$ cat config.mk
export PLATFORM = asap7
export DESIGN_NAME = fsm_start_ctrl
export DESIGN_NICKNAME = d
export VERILOG_FILES = /design/src/rtl/fsm_pkg.sv /design/src/rtl/sync_fifo.sv /design/src/rtl/fsm_start_ctrl.sv
export SDC_FILE = /design/constraint.sdc
export NUM_CORES = 1
export LEC_CHECK = 0
export BUFFER_PORTS_ARGS = -buffer_cell BUFx2_ASAP7_75t_R
export CAP_MARGIN = 25
export CORE_ASPECT_RATIO = 0.6
export CORE_MARGIN = 1
export CORE_UTILIZATION = 40
export CORNER = TC
export DETAILED_ROUTE_END_ITERATION = 8
export HOLD_SLACK_MARGIN = 6.0
export PLACE_DENSITY = 0.61
export SYNTH_ARGS = -nofsm -noshare
export SYNTH_HDL_FRONTEND = slang
export SYNTH_SLANG_ARGS = --single-unit
$ cat constraint.sdc
# times in ps, capacitances in fF
create_clock -name clk -period 220 [get_ports clk]
set_input_delay 22 -clock clk [delete_from_list [all_inputs] [get_ports clk]]
set_output_delay 22 -clock clk [all_outputs]
set_load 5 [all_outputs]
$ cat src/rtl/fsm_pkg.sv
// Shared types for the four-state sequencing FSM and its start controller.
package fsm_pkg;

    typedef enum logic [1:0] {
        IDLE   = 2'd0,
        FIRST  = 2'd1,
        SECOND = 2'd2,
        LAST   = 2'd3
    } fsm_state_t;

    typedef enum logic [1:0] {
        C_IDLE     = 2'd0,
        C_WAIT_ACK = 2'd1,
        C_RUN      = 2'd2
    } ctrl_state_t;

endpackage

$ cat src/rtl/sync_fifo.sv
// Small single-clock FIFO with a combinational head view and an occupancy count.
module sync_fifo #(
    parameter int WIDTH = 4,
    parameter int DEPTH = 4
) (
    input  logic                   clk,
    input  logic                   rst_n,
    input  logic                   push,
    input  logic [WIDTH-1:0]       push_data,
    input  logic                   pop,
    output logic [WIDTH-1:0]       head_data,
    output logic                   full,
    output logic                   empty,
    output logic [$clog2(DEPTH):0] count
);
    localparam int AW = $clog2(DEPTH);

    logic [WIDTH-1:0] mem [DEPTH];
    logic [AW-1:0]    wr_ptr_q, wr_ptr_d;
    logic [AW-1:0]    rd_ptr_q, rd_ptr_d;
    logic [AW:0]      count_q, count_d;
    logic             do_push, do_pop;

    assign full      = (count_q == (AW+1)'(DEPTH));
    assign empty     = (count_q == '0);
    assign count     = count_q;
    assign head_data = mem[rd_ptr_q];
    assign do_push   = push & ~full;
    assign do_pop    = pop & ~empty;

    // Pointers are AW bits wide, so they wrap modulo DEPTH on their own.
    always_comb begin
        wr_ptr_d = wr_ptr_q;
        rd_ptr_d = rd_ptr_q;
        count_d  = count_q;
        if (do_push) wr_ptr_d = wr_ptr_q + AW'(1);
        if (do_pop)  rd_ptr_d = rd_ptr_q + AW'(1);
        case ({do_push, do_pop})
            2'b10:   count_d = count_q + (AW+1)'(1);
            2'b01:   count_d = count_q - (AW+1)'(1);
            default: count_d = count_q;
        endcase
    end

    always_ff @(posedge clk) begin
        if (do_push) mem[wr_ptr_q] <= push_data;
    end

    always_ff @(posedge clk or negedge rst_n) begin
        if (!rst_n) begin
            wr_ptr_q <= '0;
            rd_ptr_q <= '0;
            count_q  <= '0;
        end else begin
            wr_ptr_q <= wr_ptr_d;
            rd_ptr_q <= rd_ptr_d;
            count_q  <= count_d;
        end
    end

endmodule

$ cat src/rtl/fsm_start_ctrl.sv
// Queues tagged launch requests, starts the sequencing FSM only when it is IDLE,
// and reports completion (with tag) or a missing start acknowledge.
module fsm_start_ctrl
    import fsm_pkg::*;
#(
    parameter int ID_W        = 4,
    parameter int DEPTH       = 4,
    parameter int ACK_TIMEOUT = 8
) (
    input  logic                   clk,
    input  logic                   rst_n,
    input  logic                   req_valid,
    input  logic [ID_W-1:0]        req_id,
    output logic                   req_ready,
    input  logic [1:0]             cs_fsm,
    output logic                   start_fsm,
    output logic                   busy,
    output logic                   done,
    output logic [ID_W-1:0]        done_id,
    output logic                   ack_err,
    input  logic                   err_clr,
    output logic [$clog2(DEPTH):0] q_count
);
    localparam int TW = $clog2(ACK_TIMEOUT);

    fsm_state_t      cs;
    ctrl_state_t     state_q, state_d;
    logic [TW-1:0]   timer_q, timer_d;
    logic [ID_W-1:0] active_id_q, active_id_d;
    logic [ID_W-1:0] done_id_q, done_id_d;
    logic            start_q, start_d;
    logic            done_q, done_d;
    logic            ack_err_q, ack_err_d;
    logic            launch, err_set;
    logic            fifo_full, fifo_empty;
    logic [ID_W-1:0] fifo_head;

    assign cs = fsm_state_t'(cs_fsm);

    sync_fifo #(
        .WIDTH (ID_W),
        .DEPTH (DEPTH)
    ) u_req_fifo (
        .clk       (clk),
        .rst_n     (rst_n),
        .push      (req_valid),
        .push_data (req_id),
        .pop       (launch),
        .head_data (fifo_head),
        .full      (fifo_full),
        .empty     (fifo_empty),
        .count     (q_count)
    );

    assign req_ready = ~fifo_full;
    assign busy      = (state_q != C_IDLE) | ~fifo_empty;
    assign start_fsm = start_q;
    assign done      = done_q;
    assign done_id   = done_id_q;
    assign ack_err   = ack_err_q;

    always_comb begin
        state_d     = state_q;
        timer_d     = timer_q;
        active_id_d = active_id_q;
        done_id_d   = done_id_q;
        start_d     = 1'b0;
        done_d      = 1'b0;
        launch      = 1'b0;
        err_set     = 1'b0;
        case (state_q)
            C_IDLE: begin
                if (!fifo_empty && cs == IDLE) begin
                    launch      = 1'b1;
                    active_id_d = fifo_head;
                    start_d     = 1'b1;
                    timer_d     = '0;
                    state_d     = C_WAIT_ACK;
                end
            end
            C_WAIT_ACK: begin
                // An acknowledge on the final allowed cycle still counts.
                if (cs == FIRST) begin
                    state_d = C_RUN;
                end else if (timer_q == TW'(ACK_TIMEOUT - 1)) begin
                    err_set = 1'b1;
                    state_d = C_IDLE;
                end else begin
                    timer_d = timer_q + TW'(1);
                end
            end
            C_RUN: begin
                if (cs == LAST) begin
                    done_d    = 1'b1;
                    done_id_d = active_id_q;
                    state_d   = C_IDLE;
                end else if (cs == IDLE) begin
                    state_d = C_IDLE;
                end
            end
            default: state_d = C_IDLE;
        endcase
        if (err_set)      ack_err_d = 1'b1;
        else if (err_clr) ack_err_d = 1'b0;
        else              ack_err_d = ack_err_q;
    end

    always_ff @(posedge clk or negedge rst_n) begin
        if (!rst_n) begin
            state_q     <= C_IDLE;
            timer_q     <= '0;
            active_id_q <= '0;
            done_id_q   <= '0;
            start_q     <= 1'b0;
            done_q      <= 1'b0;
            ack_err_q   <= 1'b0;
        end else begin
            state_q     <= state_d;
            timer_q     <= timer_d;
            active_id_q <= active_id_d;
            done_id_q   <= done_id_d;
            start_q     <= start_d;
            done_q      <= done_d;
            ack_err_q   <= ack_err_d;
        end
    end

endmodule

* Yosys cells after proc, flatten, opt, wreduce, memory -nomap -nowiden
Memories as Yosys holds them, arrays and structs flattened. A register that Yosys moved wholly into a read port is not among the register bits. Index checks and enable logic that the tools add are counted.
Storage, ports and cells: bits in registers 19, bits in writable memories 16, output and inout port bits 12, bits of input ports 10, memories 1, logic and storage cells 69
Memory list:
- u_req_fifo.mem | depth 4, bits a word 4, rd ports 1, clocked after memory_dff 1, write ports 1, line sync_fifo.sv:18 | logic [WIDTH-1:0] mem [DEPTH];
Cells by class: reductions and logical operators 14, add/sub/neg operators 5, multiplexer cells 22, equality and inequality tests 13, bitwise gates (word level) 5
Operators with widths (number):
- $pmux W3 S2 | 2
- $mux W1 | 11
- $mux W2 | 5
- $mux W3 | 3
- $reduce_bool A2 Y1 | 4
- $add A3 B1 Y3 const B | 2
- $eq A2 B1 Y1 const B | 3
- $eq A2 B2 Y1 const B | 3
- $eq A3 B3 Y1 const B | 2
- $ne A2 B2 Y1 const B | 3
- $ne A3 B3 Y1 const B | 2
- $pmux W2 S3 | 1
- $add A2 B1 Y2 const B | 2
- $logic_not A2 Y1 | 2
- $reduce_and A2 Y1 | 2
- $reduce_and A4 Y1 | 1
- $logic_not A3 Y1 | 1
- $reduce_and A3 Y1 | 1
- $sub A3 B1 Y3 const B | 1
- $and A1 B1 Y1 | 2
- $logic_not A1 Y1 | 2
- $not A1 Y1 | 2
- $logic_and A1 B1 Y1 | 1
- $or A1 B1 Y1 | 1

* Longest topological paths before layout
Gate-level depths: netlist of the first run.
word-level depth 8, depth in mapped cells 7, gate-level depth less buffers 5

* Hierarchy
Synthesis of the first run repeated with hierarchy kept, for this count alone.
Second synthesis, totals: cell total of the unflattened synthesis 201, area total of the unflattened synthesis 28.052 um^2
Modules (own cells, without submodules):
- sync_fifo | times used 1, cells an instance 129, seq. area each 7.319 um^2, area each 17.161 um^2
- fsm_start_ctrl | times used 1, cells an instance 72, seq. area each 6.065 um^2, area each 10.891 um^2

* Worst setup path before layout of the first run
No wires, ideal clock.
path kind reg-to-reg, start register u_req_fifo.count_q[1], in the netlist u_req_fifo.count[1], end register u_req_fifo.count_q[1], in the netlist u_req_fifo.count[1], library setup time 21.7 ps, data arrival time 232.5 ps, cell stages (with the launch flop) 7, buffers on the path 1, clock period less this slack 254.2 ps, required time 198.3 ps, path slack -34.2 ps, path through DFFASRHQNx1 -> AND3x1 -> OR3x2 -> INVx5 -> BUFx12f -> AO21x1 -> AND4x2
Between the ends: longest elaborated chain between the ends 8, elaborated cells on any way between the ends 16, classes of those cells add/sub (2); eq/ne (3); mux (3); bitwise (4); reduce/logical (4)
Ends and longest elaborated chain:
- from (decl) | line sync_fifo.sv:21 | logic [AW:0] count_q, count_d;
- from (signal assigned) | line sync_fifo.sv:57 | count_q <= count_d;
- $logic_not A3 Y1 * | line sync_fifo.sv:25 | assign empty = (count_q == '0);
- $logic_not A1 Y1 * | line fsm_start_ctrl.sv:73 | if (!fifo_empty && cs == IDLE) begin
- $logic_and A1 B1 Y1 * | line fsm_start_ctrl.sv:73
- $mux W1 * | line fsm_start_ctrl.sv:73
- $mux W1 * | line fsm_start_ctrl.sv:71 | case (state_q)
- net launch | line fsm_start_ctrl.sv:34 | logic launch, err_set;
- $and A1 B1 Y1 * | line sync_fifo.sv:29 | assign do_pop = pop & ~empty;
- $eq A2 B1 Y1 or $eq A2 B2 Y1 (tied branches) | line sync_fifo.sv:38 | case ({do_push, do_pop})
- $pmux W3 S2 or $reduce_bool A2 Y1 (tied branches)
The timed path passes the listed nets; every way through them passes the cells marked *. A chain may end at the register's enable or synchronous reset.

* Worst setup path after layout of the first run
start register u_req_fifo.count_q[0], in the netlist u_req_fifo.count[0], end output port busy
Between the ends: longest elaborated chain between the ends 3
Ends and longest elaborated chain:
- $logic_not A3 Y1 | line sync_fifo.sv:25
- $not A1 Y1 | line fsm_start_ctrl.sv:56 | assign busy = (state_q != C_IDLE) | ~fifo_empty;
- $or A1 B1 Y1 | line fsm_start_ctrl.sv:56
- to (decl) | line fsm_start_ctrl.sv:17 | output logic busy,
No other way between the ends.

==> results of run 1 <==
[worst min-delay path, stage by stage]
cell	delay, ps
BUFx2	13
BUFx2	15
BUFx2	51
[how the worst min path moves through the flow]
stage	to	cells after the start	from
2_1_floorplan	ack_err	0	rst_n
3_3_place_gp	ack_err	2	err_clr
3_5_place_dp	ack_err	2	err_clr
4_1_cts	u_req_fifo.mem[0][1]	3	req_id[1]
5_1_grt	u_req_fifo.mem[0][2]	3	req_id[2]
6_report	timer_q[2]	3	rst_n
[cells by family after synthesis]
family,Yosys count
simple gates,62
buf+inv,48
compound gates,47
flops,39
xor+xnor,9
other cells,1
[through the flow]
stage / setup WS [ps] / util, %
6_report: -17.4 / 53.0
5_1_grt: -21.9 / 53.0
4_1_cts: -18.1 / 52.4
3_5_place_dp: -11.2 / 49.5
3_3_place_gp: -7.90 / 49.5
2_1_floorplan: -31.0 / -
[layout by cell type (no fill, tap or decap), types with 8 or more instances in the layout]
| cell type | n |
|---|---|
| BUFx3 | 21 |
| INVx1 | 36 |
| XNOR2x2 | 8 |
| NOR2x1 | 8 |
| OA211x2 | 10 |
| BUFx2 | 28 |
| AO21x1 | 18 |
| DFFHQNx1 | 16 |
| OA21x2 | 12 |
| DFFASRHQNx1 | 23 |
| TIEHIx1 | 23 |
| NAND2x1 | 15 |
[routing by layer]
layer	up-vias	part of all wire, %	GRT usage (%)
M1	798	-	-
M3	78	43	10.4
M7	-	0	0
M4	15	7.6	2.41
M2	1073	47	15.2
M6	0	0	0
M5	0	1.9	1.65
[sequential cells by signal, indices dropped and copies added (netlist names)]
name / cells
u_req_fifo.count: 3
u_req_fifo.rd_ptr_q: 2
state_q: 2
done_id: 4
done: 1
u_req_fifo.mem: 16
timer_q: 3
ack_err: 1
start_fsm: 1
u_req_fifo.wr_ptr_q: 2
active_id_q: 4
[layout make-up]
| type | count | area, sq um |
|---|---|---|
| clock buffers | 7 | 0.787 |
| clock inverters | 1 | 0.0875 |
| fillers | 368 | 31.5 |
| inverters | 38 | 1.74 |
| multi-input cells | 118 | 12.3 |
| flip-flops and latches | 39 | 13.4 |
| well taps | 46 | 1.34 |
| tie cells | 23 | 1.01 |
| repair buffers | 56 | 4.94 |
[power by group through the flow]
stage / combinational [mW] / clock, mW / sequential [mW]
detailed placement: 0.554 / 0 / 0.437
global route: 0.615 / 0.148 / 0.435
floorplan: 0.439 / 0 / 0.435
CTS: 0.571 / 0.141 / 0.429
global placement: 0.551 / 0 / 0.436
finish: 0.588 / 0.139 / 0.429
[repair_timing]
item | in CTS | in global routing
setup endpoints to repair | 7 | 32
setup buffers | 1 | 2
gates resized for setup | 9 | 6
pin swaps | 8 | 4
hold buffers | 10 | 1
hold endpoints to repair | 38 | 1
==> flow_metrics.env, run 1 <==
export IMPL_vias=1964
export IMPL_finalCritPeriodShare_pct=108
export IMPL_place_congestion=0.526
export IMPL_p_total_mw=1.16
export IMPL_ys_seq_area_share_pct=47.3
export IMPL_setup_viol=23
export IMPL_worstSkewPairLatency_ps=56
export IMPL_antenna_left=0
export IMPL_cts_buffers=5
export IMPL_rr_worst_depth=5
export IMPL_hpwlAfterDp_um=386
export IMPL_finalHoldViolations=0
export IMPL_initial_core_util_pct=42.2
export IMPL_power_frac_comb_pct=50.9
export IMPL_die_h_um=8.52
export IMPL_cp_slowest_cell="DFFASRHQNx1"
export IMPL_critPathBufInv=2
export IMPL_synth_most_common_cell="INVx1"
export IMPL_coreArea_sq_um=67.1
export IMPL_drt_iter0_drc=53
export IMPL_timing_fmax_mhz=4210
export IMPL_drive_above_1_share_pct=39.7
export IMPL_placed_area_sq_um=33.2
export IMPL_die_x_um=12.9
export IMPL_ir_drop_uv=15900
export IMPL_pwr_share_seq_pct=37.1
export IMPL_clock_sinks=39
export IMPL_clockPowerShare_pct=12.0
export IMPL_synth_seq_cells=39
export IMPL_htree_num_levels=2
export IMPL_clockRootBuffer="BUFx4"
export IMPL_viasPerCell=5.99
export IMPL_areaGrowthSynthToFinish_pct=25.7
export IMPL_grt_max_degree=24
export IMPL_grt_util_all_layers_pct=6.06
export IMPL_wl_m3_um=219
export IMPL_cpLargestDelayFamily="flip-flops"
export IMPL_fin_cells=328
export IMPL_port_buffers=21
export IMPL_pin_count=22
export IMPL_switching_power_mw=0.416
export IMPL_outcome="finished with violations"
export IMPL_swShare_pct=36.0
export IMPL_async_flop_share_pct=59.0
export IMPL_synth_cell_types=31
export IMPL_synth_top_area_share_pct=30.8
export IMPL_path_cells="AND3x1, AND3x1, INVx1, BUFx3"
export IMPL_worst_pin_slew_ps=104
export IMPL_stdcell_area_sq_um=35.6
export IMPL_synth_compound_area_share_pct=17.4
export IMPL_syn_area_sq_um=28.3
export IMPL_critPathMaxFanout=3
export IMPL_grt_ovfl_total=0
export IMPL_synth_top_area_cell="DFFASRHQNx1"
export IMPL_synthAdderAreaFrac_pct=0
export IMPL_power_leakage_nw=27.5
export IMPL_die_area_sq_um=109
export IMPL_synth_area_per_cell_sq_um=0.137
export IMPL_critical_path_depth=4
export IMPL_synthSimpleGateAreaFrac_pct=20.5
export IMPL_ff2ff_setup_slack_ps=-16
export IMPL_slowest_delay_ps=69
export IMPL_skew_ps=3.10
export IMPL_wirelength_um=514
export IMPL_clockBufferDepth=2
export IMPL_worst_path_most_repeated_cell="AND3x1"
export IMPL_crit_end="busy"
export IMPL_hp_class="in2async"
export IMPL_slew_violations=0
export IMPL_worst_slack_ps=-17.4
export IMPL_m4WireLength_um=39
export IMPL_yosys_warnings=1
export IMPL_p_int_mw=0.740
export IMPL_synth_commonest_cells="37 x INVx1, 23 x DFFASRHQNx1, 18 x AO21x1, 16 x DFFHQNx1, 16 x NAND2x1"
export IMPL_grt_pass1_vias=1818
export IMPL_rows=23
export IMPL_fin_tns_setup_ps=-174
export IMPL_relSlewSlack_pct=67.6
export IMPL_path_clk_slew_ps=24
export IMPL_synth_comb_area_leader="simple AND/OR/NAND/NOR gates"
export IMPL_r2r_start="u_req_fifo.count[1]"
export IMPL_cts_tree="built"
export IMPL_wl_per_cell_um=1.57
export IMPL_power_density_nw_per_um2=32500
export IMPL_drt_first_pass_iters=3
export IMPL_critPathCaptureType="output port"
export IMPL_placedCellCount=306
export IMPL_worst_hold_slack_ps=6.81
export IMPL_syn_inst=206
export IMPL_critPathKind="reg2out"
export IMPL_fin_crit_ps=237
export IMPL_failed_checks="negative setup slack"
export IMPL_r2r_end="u_req_fifo.count[0]"
export IMPL_maxCapViolations=0
export IMPL_layout_nets=291
export IMPL_grt_pass1_wl_um=825
export IMPL_rsz0062_at_grt="yes"
export IMPL_crit_start="u_req_fifo.count[0]"
export IMPL_startpoint_type="register"
export IMPL_synth_area_leaders="DFFASRHQNx1 31%, DFFHQNx1 16%, INVx1 5.7%"
export IMPL_drt_m2_wl_um=243
export IMPL_cp_data_required_time_ps=198
export IMPL_n_antenna_cell=0
export IMPL_yosys_most_used_dff="DFFASRHQNx1"
export IMPL_synthXorXnorAreaFrac_pct=5.10
export IMPL_critical_path_arrival_ps=215
export IMPL_drc=0
No activity file was read; power rests on OpenSTA's default activity.
==> run 2, diff against run 1 <==
--- a/config.mk
+++ b/config.mk
@@ -5,6 +5,7 @@
 export SDC_FILE = /design/constraint.sdc
 export NUM_CORES = 1
 export LEC_CHECK = 0
+export ABC_AREA = 0
 export BUFFER_PORTS_ARGS = -buffer_cell BUFx2_ASAP7_75t_R
 export CAP_MARGIN = 25
 export CORE_ASPECT_RATIO = 0.6
@@ -14,6 +15,7 @@
 export DETAILED_ROUTE_END_ITERATION = 8
 export HOLD_SLACK_MARGIN = 6.0
 export PLACE_DENSITY = 0.61
+export SETUP_SLACK_MARGIN = 2.0
 export SYNTH_ARGS = -nofsm -noshare
 export SYNTH_HDL_FRONTEND = slang
 export SYNTH_SLANG_ARGS = --single-unit
==> constraint.sdc (replaced) <==
# times in ps, capacitances in fF
create_clock -name clk -period 215 [get_ports clk]
set_input_delay 21.5 -clock clk [delete_from_list [all_inputs] [get_ports clk]]
set_output_delay 21.5 -clock clk [all_outputs]
set_load 5 [all_outputs]
==> flow_metrics.env, run 2 (synthesis gave the netlist of run 1 again) <==
export IMPL_worst_slack_ps=-28.3
export IMPL_fin_tns_setup_ps=-503
export IMPL_setup_viol=31
export IMPL_worst_path_most_repeated_cell="AND3x1"
export IMPL_p_total_mw=1.20
export IMPL_grt_ovfl_total=0
export IMPL_areaGrowthSynthToFinish_pct=28.0
export IMPL_rows=23
export IMPL_power_density_nw_per_um2=33100
export IMPL_drt_first_pass_iters=2
export IMPL_antenna_left=0
export IMPL_grt_util_all_layers_pct=5.99
export IMPL_maxCapViolations=0
export IMPL_worst_hold_slack_ps=7.24
export IMPL_pwr_share_seq_pct=36.7
export IMPL_rr_worst_depth=5
export IMPL_clock_sinks=39
export IMPL_failed_checks="negative setup slack"
export IMPL_initial_core_util_pct=42.2
export IMPL_viasPerCell=5.98
export IMPL_stdcell_area_sq_um=36.2
export IMPL_worstSkewPairLatency_ps=56
export IMPL_critPathCaptureType="output port"
export IMPL_ff2ff_setup_slack_ps=-26
export IMPL_p_int_mw=0.766
export IMPL_wirelength_um=496
export IMPL_swShare_pct=36.1
export IMPL_ir_drop_uv=15900
export IMPL_placedCellCount=307
export IMPL_hp_class="in2reg"
export IMPL_slowest_delay_ps=73
export IMPL_r2r_end="u_req_fifo.count[0]"
export IMPL_fin_cells=332
export IMPL_slew_violations=0
export IMPL_drt_iter0_drc=10
export IMPL_r2r_start="u_req_fifo.count[1]"
export IMPL_outcome="finished with violations"
export IMPL_grt_max_degree=24
export IMPL_rsz0062_at_grt="yes"
export IMPL_drive_above_1_share_pct=40.9
export IMPL_crit_end="busy"
export IMPL_timing_fmax_mhz=4110
export IMPL_layout_common_cells="33 x INVx1, 30 x BUFx2, 23 x DFFASRHQNx1, 23 x TIEHIx1, 19 x BUFx3"
export IMPL_switching_power_mw=0.432
export IMPL_critPathBufInv=2
export IMPL_hpwlAfterDp_um=374
export IMPL_grt_pass1_vias=1814
export IMPL_crit_start="u_req_fifo.count[1]"
export IMPL_skew_ps=3.58
export IMPL_finalHoldViolations=0
export IMPL_wl_per_cell_um=1.49
export IMPL_cts_buffers=5
export IMPL_critPathKind="reg2out"
export IMPL_finalCritPeriodShare_pct=113
export IMPL_final_common_cell="INVx1"
export IMPL_pin_count=22
export IMPL_clockBufferDepth=2
export IMPL_clockRootBuffer="BUFx4"
export IMPL_vias=1986
export IMPL_n_antenna_cell=0
export IMPL_critical_path_depth=4
export IMPL_fin_crit_ps=243
export IMPL_drc=0
export IMPL_largest_register="u_req_fifo.mem"
export IMPL_htree_num_levels=2
export IMPL_path_cells="AND3x1, AND3x1, INVx1, BUFx3"
export IMPL_cts_tree="built"
export IMPL_critPathMaxFanout=4
export IMPL_placed_area_sq_um=33.5
export IMPL_grt_pass1_wl_um=819
export IMPL_power_frac_comb_pct=51.5
export IMPL_post_route_util_pct=54.0
export IMPL_path_clk_slew_ps=25
export IMPL_coreArea_sq_um=67.1
export IMPL_port_buffers=21
export IMPL_largest_reg_flops=16
export IMPL_layout_nets=295
export IMPL_cpLargestDelayFamily="flip-flops"
export IMPL_die_area_sq_um=109
export IMPL_die_x_um=12.9
export IMPL_power_leakage_nw=28.7
export IMPL_place_congestion=0.525
export IMPL_worst_pin_slew_ps=105
export IMPL_critical_path_arrival_ps=222
export IMPL_post_place_ws_ps=-19.6
export IMPL_die_h_um=8.52
export IMPL_relSlewSlack_pct=67.1
export IMPL_cp_slowest_cell="DFFASRHQNx1"
export IMPL_clockPowerShare_pct=11.9
export IMPL_startpoint_type="register"
export IMPL_cp_data_required_time_ps=194
## run 2: worst min path at each step
stage | start | endpoint | depth (start not counted)
6_report | cs_fsm[1] | done | 3
5_1_grt | cs_fsm[1] | done | 3
4_1_cts | req_id[2] | u_req_fifo.mem[0][2] | 3
3_5_place_dp | err_clr | ack_err | 2
3_3_place_gp | err_clr | ack_err | 2
2_1_floorplan | rst_n | ack_err | 0
## run 2: what timing repair did
item | in CTS | in global routing
setup buffers | 4 | 1
hold buffers | 11 | 3
gates cloned | 0 | 0
setup endpoints to repair | 32 | 36
gates resized for setup | 18 | 4
pin swaps | 20 | 5
endpoints found under the hold margin | 38 | 3
## run 2: power groups by stage
stage / clock network, mW / registers [mW] / logic [mW]
2_1_floorplan: 0 / 0.446 / 0.449
3_3_place_gp: 0 / 0.447 / 0.572
3_5_place_dp: 0 / 0.447 / 0.573
4_1_cts: 0.146 / 0.439 / 0.613
5_1_grt: 0.152 / 0.446 / 0.646
6_report: 0.142 / 0.439 / 0.617
## run 2: final cells by class
type / instances / area, sq um
multi-input cells: 118 / 12.3
clock buffers: 6 / 0.714
repair buffers: 60 / 5.45
fillers: 373 / 30.8
clock inverters: 2 / 0.175
inverters: 38 / 1.82
well taps: 46 / 1.34
flip-flops and latches: 39 / 13.4
tie cells: 23 / 1.01
## run 2: metal layers
metal  routed length [um]  up-vias  share of wire [%]  global-route usage [%]
M5                     11        0                2.2                    1.37
M6                      0        0                  0                       0
M3                    202       86                 41                    10.1
M4                     50       16                 10                    2.67
M1                      -      806                  -                       -
M2                    232     1078                 47                    15.3
M7                      0        -                  0                       0
## run 2: worst register-to-register path, stage by stage, from the launching register on
cell,delay (ps)
DFFASRHQNx1,75
AND3x1,29
OR3x2,43
INVx5,15
XNOR2x2,37
XNOR2x2,28
